<file path="src/rtl/tdc_pkg.sv">
// Shared definitions for the TDC transmit side: interval width, pulse-mode
// encodings and the pulse-pair generator state type.
package tdc_pkg;

  localparam int TDC_INTERVAL_W = 7;

  localparam logic [1:0] MODE_PAIR  = 2'b00;
  localparam logic [1:0] MODE_LEAD  = 2'b01;
  localparam logic [1:0] MODE_TRAIL = 2'b10;

  typedef enum logic [1:0] {
    IDLE = 2'b00,
    RUN  = 2'b01,
    DONE = 2'b10,
    HOLD = 2'b11
  } gen_state_e;

endpackage

</file>
<file path="src/rtl/tdc_pulse_window.sv">
// Registered window generator: level is high while the elapsed count lies in
// [start, start + PULSE_W) and the window is enabled.
module tdc_pulse_window #(
  parameter int CNT_W   = 8,
  parameter int PULSE_W = 1
) (
  input  logic             clk,
  input  logic             rst_n,
  input  logic             en_i,
  input  logic [CNT_W-1:0] cnt_i,
  input  logic [CNT_W-1:0] start_i,
  output logic             level_o
);

  logic [CNT_W:0] stop;
  logic           level_q, level_d;

  // One extra bit so start + PULSE_W cannot wrap for the largest interval.
  assign stop = {1'b0, start_i} + (CNT_W+1)'(PULSE_W);

  always_comb begin
    level_d = en_i && ({1'b0, cnt_i} >= {1'b0, start_i}) && ({1'b0, cnt_i} < stop);
  end

  always_ff @(posedge clk or negedge rst_n) begin
    if (!rst_n) begin
      level_q <= 1'b0;
    end else begin
      level_q <= level_d;
    end
  end

  assign level_o = level_q;

endmodule

</file>
<file path="src/rtl/tdc_pulse_pair_gen.sv">
// Start/stop pulse pair generator for TDC calibration and loopback: emits a
// leading and a trailing pulse a programmed number of clk cycles apart.
//
// state | meaning
// IDLE  | waiting for a request, req_ready high
// RUN   | pulse windows active, elapsed counter running
// DONE  | one-cycle done strobe, sent_count just incremented
// HOLD  | HOLDOFF idle cycles before accepting again
module tdc_pulse_pair_gen
  import tdc_pkg::*;
#(
  parameter int INTERVAL_W = TDC_INTERVAL_W,
  parameter int PULSE_W    = 1,
  parameter int HOLDOFF    = 4,
  parameter int CNT_W      = 16
) (
  input  logic                  clk,
  input  logic                  rst_n,
  input  logic                  req_valid,
  output logic                  req_ready,
  input  logic [INTERVAL_W-1:0] req_interval,
  input  logic                  req_swap,
  input  logic [1:0]            req_mode,
  output logic                  pulse1,
  output logic                  pulse2,
  output logic                  busy,
  output logic                  done,
  output logic [CNT_W-1:0]      sent_count
);

  localparam int EW = INTERVAL_W + 1;

  gen_state_e            state_q, state_d;
  logic [INTERVAL_W-1:0] ivl_q, ivl_d;
  logic                  swap_q, swap_d;
  logic [1:0]            mode_q, mode_d;
  logic [EW-1:0]         elap_q, elap_d;
  logic [CNT_W-1:0]      sent_q, sent_d;
  logic                  ready_q, ready_d;
  logic                  busy_q, busy_d;
  logic                  done_q, done_d;

  logic          accept;
  logic          lead_en, trail_en, run_q;
  logic [EW-1:0] elap_inc, trail_start, last_cnt;
  logic          p1_en, p2_en;
  logic [EW-1:0] p1_start, p2_start;

  assign accept      = req_valid && ready_q;
  assign run_q       = (state_q == RUN);
  assign lead_en     = (mode_q != MODE_TRAIL);
  assign trail_en    = (mode_q != MODE_LEAD);
  assign elap_inc    = (elap_q == {EW{1'b1}}) ? elap_q : elap_q + EW'(1);
  assign trail_start = EW'(ivl_q) + EW'(1);
  // Elapsed value one past the final high cycle of the last emitted pulse.
  assign last_cnt    = (trail_en ? EW'(ivl_q) : EW'(0)) + EW'(PULSE_W) + EW'(1);

  always_comb begin
    state_d = state_q;
    ivl_d   = ivl_q;
    swap_d  = swap_q;
    mode_d  = mode_q;
    elap_d  = elap_q;
    sent_d  = sent_q;
    case (state_q)
      IDLE: begin
        if (accept) begin
          state_d = RUN;
          ivl_d   = req_interval;
          swap_d  = req_swap;
          mode_d  = req_mode;
          elap_d  = EW'(1);
        end
      end
      RUN: begin
        if (elap_q >= last_cnt) begin
          state_d = DONE;
          sent_d  = sent_q + CNT_W'(1);
        end else begin
          elap_d = elap_inc;
        end
      end
      DONE: begin
        elap_d  = EW'(1);
        state_d = (HOLDOFF > 0) ? HOLD : IDLE;
      end
      HOLD: begin
        if (elap_q >= EW'(HOLDOFF)) begin
          state_d = IDLE;
        end else begin
          elap_d = elap_inc;
        end
      end
      default: state_d = IDLE;
    endcase
    ready_d = (state_d == IDLE);
    busy_d  = (state_q != IDLE) && (state_d != IDLE);
    done_d  = (state_d == DONE);
  end

  always_ff @(posedge clk or negedge rst_n) begin
    if (!rst_n) begin
      state_q <= IDLE;
      ivl_q   <= '0;
      swap_q  <= 1'b0;
      mode_q  <= MODE_PAIR;
      elap_q  <= '0;
      sent_q  <= '0;
      ready_q <= 1'b0;
      busy_q  <= 1'b0;
      done_q  <= 1'b0;
    end else begin
      state_q <= state_d;
      ivl_q   <= ivl_d;
      swap_q  <= swap_d;
      mode_q  <= mode_d;
      elap_q  <= elap_d;
      sent_q  <= sent_d;
      ready_q <= ready_d;
      busy_q  <= busy_d;
      done_q  <= done_d;
    end
  end

  // swap selects which physical output carries the leading window.
  assign p1_en    = run_q && (swap_q ? trail_en : lead_en);
  assign p2_en    = run_q && (swap_q ? lead_en : trail_en);
  assign p1_start = swap_q ? trail_start : EW'(1);
  assign p2_start = swap_q ? EW'(1) : trail_start;

  tdc_pulse_window #(.CNT_W(EW), .PULSE_W(PULSE_W)) u_win1 (
    .clk     (clk),
    .rst_n   (rst_n),
    .en_i    (p1_en),
    .cnt_i   (elap_q),
    .start_i (p1_start),
    .level_o (pulse1)
  );

  tdc_pulse_window #(.CNT_W(EW), .PULSE_W(PULSE_W)) u_win2 (
    .clk     (clk),
    .rst_n   (rst_n),
    .en_i    (p2_en),
    .cnt_i   (elap_q),
    .start_i (p2_start),
    .level_o (pulse2)
  );

  assign req_ready  = ready_q;
  assign busy       = busy_q;
  assign done       = done_q;
  assign sent_count = sent_q;

endmodule

</file>
<file path="config.mk">
export PLATFORM = ihp-sg13g2
export DESIGN_NAME = tdc_pulse_pair_gen
export DESIGN_NICKNAME = d
export VERILOG_FILES = /design/src/rtl/tdc_pkg.sv /design/src/rtl/tdc_pulse_window.sv /design/src/rtl/tdc_pulse_pair_gen.sv
export SDC_FILE = /design/constraint.sdc
export NUM_CORES = 1
export LEC_CHECK = 0
export BUFFER_PORTS_ARGS = -buffer_cell sg13g2_buf_2
export CORE_MARGIN = 20
export CORE_UTILIZATION = 42
export CTS_BUF_LIST = sg13g2_buf_4 sg13g2_buf_8
export DETAILED_ROUTE_END_ITERATION = 7
export PLACE_DENSITY = 0.71
export REMOVE_ABC_BUFFERS = 1
export SYNTH_ARGS = -nofsm -noshare
export SYNTH_HDL_FRONTEND = slang
export SYNTH_SLANG_ARGS = --single-unit
</file>
<file path="constraint.sdc">
create_clock -name clk -period 2.8 [get_ports clk]
set_input_delay 0.56 -clock clk [delete_from_list [all_inputs] [get_ports clk]]
set_output_delay 0.56 -clock clk [all_outputs]
set_load 0.03 [all_outputs]
</file>
==> results of run 1 <==
-- through the flow --
step	cells	power, W	hold WS (ns)	util [%]	worst slack (ns)
after floorplan	280	0.00187	0.310	-	0.693
after global placement	338	0.00216	0.265	46.2	0.693
after detailed placement	338	0.00218	0.267	46.2	0.603
after CTS	354	0.00246	0.284	47.8	0.858
after global routing	354	0.00261	0.300	47.8	0.703
final	354	0.00245	0.282	47.8	0.828
-- Yosys cell counts (all sizes together) --
cell type,n
xnor2,15
or4,2
buf,19
or3,2
mux2,8
xor2,9
nor4,5
and2,16
nor2b,3
o21ai,24
inv,11
or2,1
nand3,23
nor3,10
nor2,14
nand2b,17
a21oi,12
nand3b,5
and3,4
and4,4
a22oi,4
dfrbpq,41
nand4,20
a21o,8
a221oi,4
nand2,18
-- power breakdown --
part | total, W | internal [W] | switching [W]
logic | 0.00104 | 0.000413 | 0.000623
clock network | 0.000271 | 0.000126 | 0.000145
registers | 0.00115 | 0.00103 | 0.000121
-- final cells by class --
cell class	count	area (sq um)
Inverter	11	59.9
Clock inverter	7	38.1
Timing Repair Buffer	58	481
Sequential cell	41	2010
Multi-Input combinational cell	228	2390
Clock buffer	9	131
Fill cell	654	5570
-- worst max-delay path: cells and delay by family (launching register included) --
kind | cells | cell delay (ns)
AOI/OAI and AO/OA | 5 | 1.06
buffers and inverters | 1 | 0.17
and+or+nand+nor | 2 | 0.37
DFF | 1 | 0.26
-- cell families (layout without fill, tap and decap cells) --
logic type	after synthesis	in the layout	share of synthesized area (%)
DFF	41	41	43.2
xor gates and xnor gates	24	24	7.49
AOI/OAI and AO/OA	52	52	11.4
and+or+nand+nor	144	144	29.4
buffers and inverters	30	85	5.39
muxes	8	8	3.12
-- layer usage --
layer | part of all wire (%) | global-route usage (%) | vias to the layer above
Metal4 | 2.7 | 0 | 2
Metal1 | - | - | 1201
Metal5 | 0.36 | 0 | -
Metal3 | 42 | 8.31 | 44
Metal2 | 55 | 15.3 | 1045
-- path summary, 6_finish.rpt --
check	from	end	cells past startpoint
worst max-delay path	ivl_q[4]	elap_q[1]	8
worst min-delay path	sent_count[15]	sent_count[15]	1
worst max register to register	ivl_q[4]	elap_q[1]	8
worst min register to register	sent_count[15]	sent_count[15]	1
max in group asynchronous	rst_n	elap_q[3]	3
min in group asynchronous	rst_n	ivl_q[5]	1
-- registers in the layout, indices dropped and copies added (netlist names) --
name            cells
done                1
busy                1
mode_q              2
elap_q              8
state_q             2
u_win1.level_o      1
u_win2.level_o      1
req_ready           1
ivl_q               7
sent_count         16
swap_q              1
==> impl_metrics.env, run 1 <==
export IMPL_outcome="completed"
export IMPL_tap_cell_count=0
export IMPL_fin_setup_tns_ns=0
export IMPL_max_slew_margin_rel_pct=79.5
export IMPL_period_share_pct=70.4
export IMPL_critical_path_max_stage_delay_ns=0.49
export IMPL_unrepaired_setup_endpoints_after_global_routing="false"
export IMPL_timing_final_crit_period_ns=1.97
export IMPL_most_common_cell_after_layout_fill_and_taps_aside="dfrbpq_1"
export IMPL_globalRouteOverflowTotal=0
export IMPL_finClkSkew_ns=0.00567
export IMPL_post_route_cells_drive_above_1_share_pct=11.9
export IMPL_grt_pass1_vias=2298
export IMPL_die_height_um=145
export IMPL_syn_to_final_growth_pct=9.88
export IMPL_count_of_max_cap_constraint_violations=0
export IMPL_postCtsHoldBufs=0
export IMPL_commonest_non_fill_non_tap_cells_in_the_layout="dfrbpq_1 (41), buf_2 (33), buf_1 (25)"
export IMPL_post_cts_repair_setup_buffers=0
export IMPL_drv_fanout=0
export IMPL_type_of_element_capturing_the_critical_path="flop"
export IMPL_cp_start_kind="flop"
export IMPL_htree_num_levels=3
export IMPL_worst_slew_pin_slew_ns=0.515
export IMPL_clkLatencyLatePin_ns=0.23
export IMPL_p_per_area_nw_per_um2=480
export IMPL_wl_metal3_um=3670
export IMPL_grt_start_max_net_pins=9
export IMPL_grt_pass1_wl_um=13900
export IMPL_grt_antenna_before_repair=0
export IMPL_ys_top_cells_by_area="dfrbpq_1 (43%), nand4_1 (4.7%), xnor2_1 (4.7%), o21ai_1 (4.7%), nand3_1 (4.5%)"
export IMPL_tritoncts="built"
export IMPL_synth_seq_area_share_pct=43.2
export IMPL_die_area_sq_um=21100
export IMPL_route_detailed_drc=0
export IMPL_routed_wirelength_um=8660
export IMPL_clock_sinks=41
export IMPL_globalRouteTotalUtil_pct=5.69
export IMPL_starting_density_of_the_core_pct=43.5
export IMPL_finalInstanceArea_sq_um=5110
export IMPL_post_synth_instance_area_sq_um=4650
export IMPL_drt_antenna_violating_nets=0
export IMPL_number_of_drc_markers_in_iteration_0=120
export IMPL_crit_fanout=8
export IMPL_cts_repair_resize_count=0
export IMPL_number_of_vias_after_detailed_routing=2292
export IMPL_metal4RoutedLength_um=238
export IMPL_routabilityCongestion=0.501
export IMPL_die_w_um=145
export IMPL_clock_fmax_ghz=0.507
export IMPL_clk_pin_slew_worst_paths_ns=0.05
export IMPL_cp_required_ns=2.91
export IMPL_syn_mean_instance_area_sq_um=15.5
export IMPL_hold_violations=0
export IMPL_dpl_instance_area_sq_um=4940
export IMPL_net_count_final=362
export IMPL_port_buffers=33
export IMPL_drt_metal2_wl_um=4720
export IMPL_clockBufferDepth=2
export IMPL_post_drt_via_cell_ratio=6.47
export IMPL_cts_root_buf="buf_4"
export IMPL_number_of_distinct_standard_cells_referenced_by_the_synthesized_netlist=29
export IMPL_timing_critical_path_cells="and4_1, buf_1, a21o_1, and2_1, o21ai_1, a221oi_1, a21o_1, o21ai_1"
export IMPL_timing_setup_critical_path_class="reg -> reg"
export IMPL_timing_reg2reg_setup_slack_ns=0.83
export IMPL_wire_per_inst_um=24.4
export IMPL_synth_area_leader_cell="dfrbpq_1"
export IMPL_dpl_hpwl_um=6710
export IMPL_num_rows=27
export IMPL_detail_route_first_pass_iterations=4
export IMPL_yosys_warnings=1
export IMPL_synth_seq_cells=41
export IMPL_netlist_instances=299
export IMPL_crit_slowest_cell="a221oi_1"
export IMPL_ioPinCount=34
export IMPL_yosysTopAreaCellShare_pct=43.2
export IMPL_tritoncts_num_buffers=9
export IMPL_core_area_sq_um=10700
export IMPL_worstHoldPathType="reg -> reg"
export IMPL_worstPathArrival_ns=2.08
export IMPL_cellLeakagePower_nw=366
export IMPL_diodes=0
export IMPL_worst_ir_drop_vdd_v=0.00600
export IMPL_report_final_setup_viol=0
export IMPL_timing_max_transition_violations_final=0
Note: power is estimated with default switching activity, not from simulation.
==> run 2, diff against run 1 <==
clock period = 2.05 ns   (was 2.8 ns; I/O delays follow)
==> impl_metrics.env, run 2 (same netlist as run 1, synthesis figures left out) <==
export IMPL_cp_start_kind="flop"
export IMPL_wire_per_inst_um=24.7
export IMPL_clk_pin_slew_worst_paths_ns=0.05
export IMPL_post_cts_repair_setup_buffers=0
export IMPL_num_rows=27
export IMPL_worst_ir_drop_vdd_v=0.00478
export IMPL_globalRouteOverflowTotal=0
export IMPL_largest_reg_flops=16
export IMPL_type_of_element_capturing_the_critical_path="flop"
export IMPL_cp_required_ns=2.16
export IMPL_wl_metal3_um=3790
export IMPL_dp_cells=341
export IMPL_report_final_setup_viol=0
export IMPL_metal4RoutedLength_um=280
export IMPL_number_of_vias_after_detailed_routing=2315
export IMPL_swShare_pct=36.2
export IMPL_period_share_pct=84.5
export IMPL_worst_slew_pin_slew_ns=0.270
export IMPL_tritoncts_num_buffers=9
export IMPL_max_slew_margin_rel_pct=89.2
export IMPL_layout_cells_excl_fill=357
export IMPL_commonest_non_fill_non_tap_cells_in_the_layout="dfrbpq_1 (41), buf_2 (33), buf_1 (28)"
export IMPL_detail_route_first_pass_iterations=4
export IMPL_worstHoldPathType="reg -> reg"
export IMPL_drv_fanout=0
export IMPL_clockBufferDepth=2
export IMPL_die_w_um=145
export IMPL_timing_reg2reg_setup_slack_ns=0.32
export IMPL_ioPinCount=34
export IMPL_cts_root_buf="buf_4"
export IMPL_port_buffers=33
export IMPL_tritoncts="built"
export IMPL_crit_fanout=8
export IMPL_fin_setup_tns_ns=0
export IMPL_grt_pass1_wl_um=14200
export IMPL_design_power_total_w=0.00336
export IMPL_worstPathArrival_ns=1.84
export IMPL_most_common_cell_after_layout_fill_and_taps_aside="dfrbpq_1"
export IMPL_core_area_sq_um=10700
export IMPL_seq_power_share_pct=46.7
export IMPL_share_clk_of_total_power_pct=10.8
export IMPL_finClkSkew_ns=0.00705
export IMPL_globalRouteTotalUtil_pct=5.83
export IMPL_routed_wirelength_um=8810
export IMPL_syn_to_final_growth_pct=10.3
export IMPL_starting_density_of_the_core_pct=43.5
export IMPL_switchingPower_w=0.00122
export IMPL_dpl_hpwl_um=6770
export IMPL_worstSetupStartpoint="ivl_q[1]"
export IMPL_tap_cell_count=0
export IMPL_clock_fmax_ghz=0.578
export IMPL_post_drt_via_cell_ratio=6.48
export IMPL_drt_antenna_violating_nets=0
export IMPL_internal_power_w=0.00214
export IMPL_routabilityCongestion=0.512
export IMPL_n_fill_cell=634
export IMPL_whs_ns=0.286
export IMPL_clkLatencyLatePin_ns=0.23
export IMPL_reg2reg_from="ivl_q[1]"
export IMPL_dr_max_layer_used="Metal4"
export IMPL_die_area_sq_um=21100
export IMPL_route_detailed_drc=0
export IMPL_postCtsHoldBufs=0
export IMPL_cellLeakagePower_nw=368
export IMPL_multi_input_comb_area_sq_um=2390
export IMPL_diodes=0
export IMPL_seqCellArea_sq_um=2010
export IMPL_net_count_final=365
export IMPL_cts_repair_resize_count=0
export IMPL_outcome="completed"
export IMPL_combinationalPowerShare_pct=42.5
export IMPL_grt_antenna_before_repair=0
export IMPL_grt_start_max_net_pins=9
export IMPL_p_per_area_nw_per_um2=655
export IMPL_die_height_um=145
export IMPL_hold_violations=0
export IMPL_worst_hold_startpoint="sent_count[15]"
export IMPL_htree_num_levels=3
export IMPL_clock_sinks=41
export IMPL_timing_setup_critical_path_class="reg -> reg"
export IMPL_timing_max_transition_violations_final=0
export IMPL_unrepaired_setup_endpoints_after_global_routing="false"
export IMPL_count_of_max_cap_constraint_violations=0
export IMPL_post_route_cells_drive_above_1_share_pct=11.8
export IMPL_drt_metal2_wl_um=4740
export IMPL_number_of_drc_markers_in_iteration_0=126
export IMPL_timing_final_crit_period_ns=1.73
export IMPL_grt_pass1_vias=2285
run 2: layout make-up:
cell class	count	share of cell area [%]
repair buffers	61	9.80
inverters	11	1.17
clock buffers	9	2.55
flip-flops and latches	41	39.2
clock inverters	7	0.743
multi-input cells	228	46.6
run 2: worst paths after layout:
kind	end	cells past startpoint
max in group asynchronous	ivl_q[2]	2
min	sent_count[15]	1
max reg2reg	sent_count[0]	9
min reg2reg	sent_count[15]	1
max	sent_count[0]	9
min in group asynchronous	sent_count[11]	1
run 2: worst max-delay path, stage by stage, from the launching register on:
cell and delay [ns]:
dfrbpq_1 0.23, buf_1 0.18, nand3_1 0.17, and3_1 0.13
a22oi_1 0.12, and2_1 0.15, a21o_1 0.17, buf_1 0.17
nand3_1 0.17, xnor2_1 0.12
run 2: layer usage:
layer | GRT usage (%) | up-vias
Metal1 | - | 1203
Metal2 | 15.2 | 1056
Metal3 | 8.90 | 56
Metal4 | 0 | 0
Metal5 | 0 | -
run 2: power groups by stage:
stage / clock network [W] / logic [W] / registers, W
CTS: 0.000373 / 0.00142 / 0.00157
detailed placement: 0 / 0.00141 / 0.00158
finish: 0.000364 / 0.00143 / 0.00157
global placement: 0 / 0.00139 / 0.00158
floorplan: 0 / 0.000892 / 0.00166
global route: 0.000403 / 0.00158 / 0.00159
run 2: through the flow:
stage          utilization, %  worst slack, ns  cell area (sq um)
3_5_place_dp             46.4            0.353               4960
5_1_grt                  48.0            0.149               5130
3_3_place_gp             46.4            0.393               4960
4_1_cts                  48.0            0.336               5130
2_1_floorplan               -           0.0926               4460
6_report                 48.0            0.319               5130
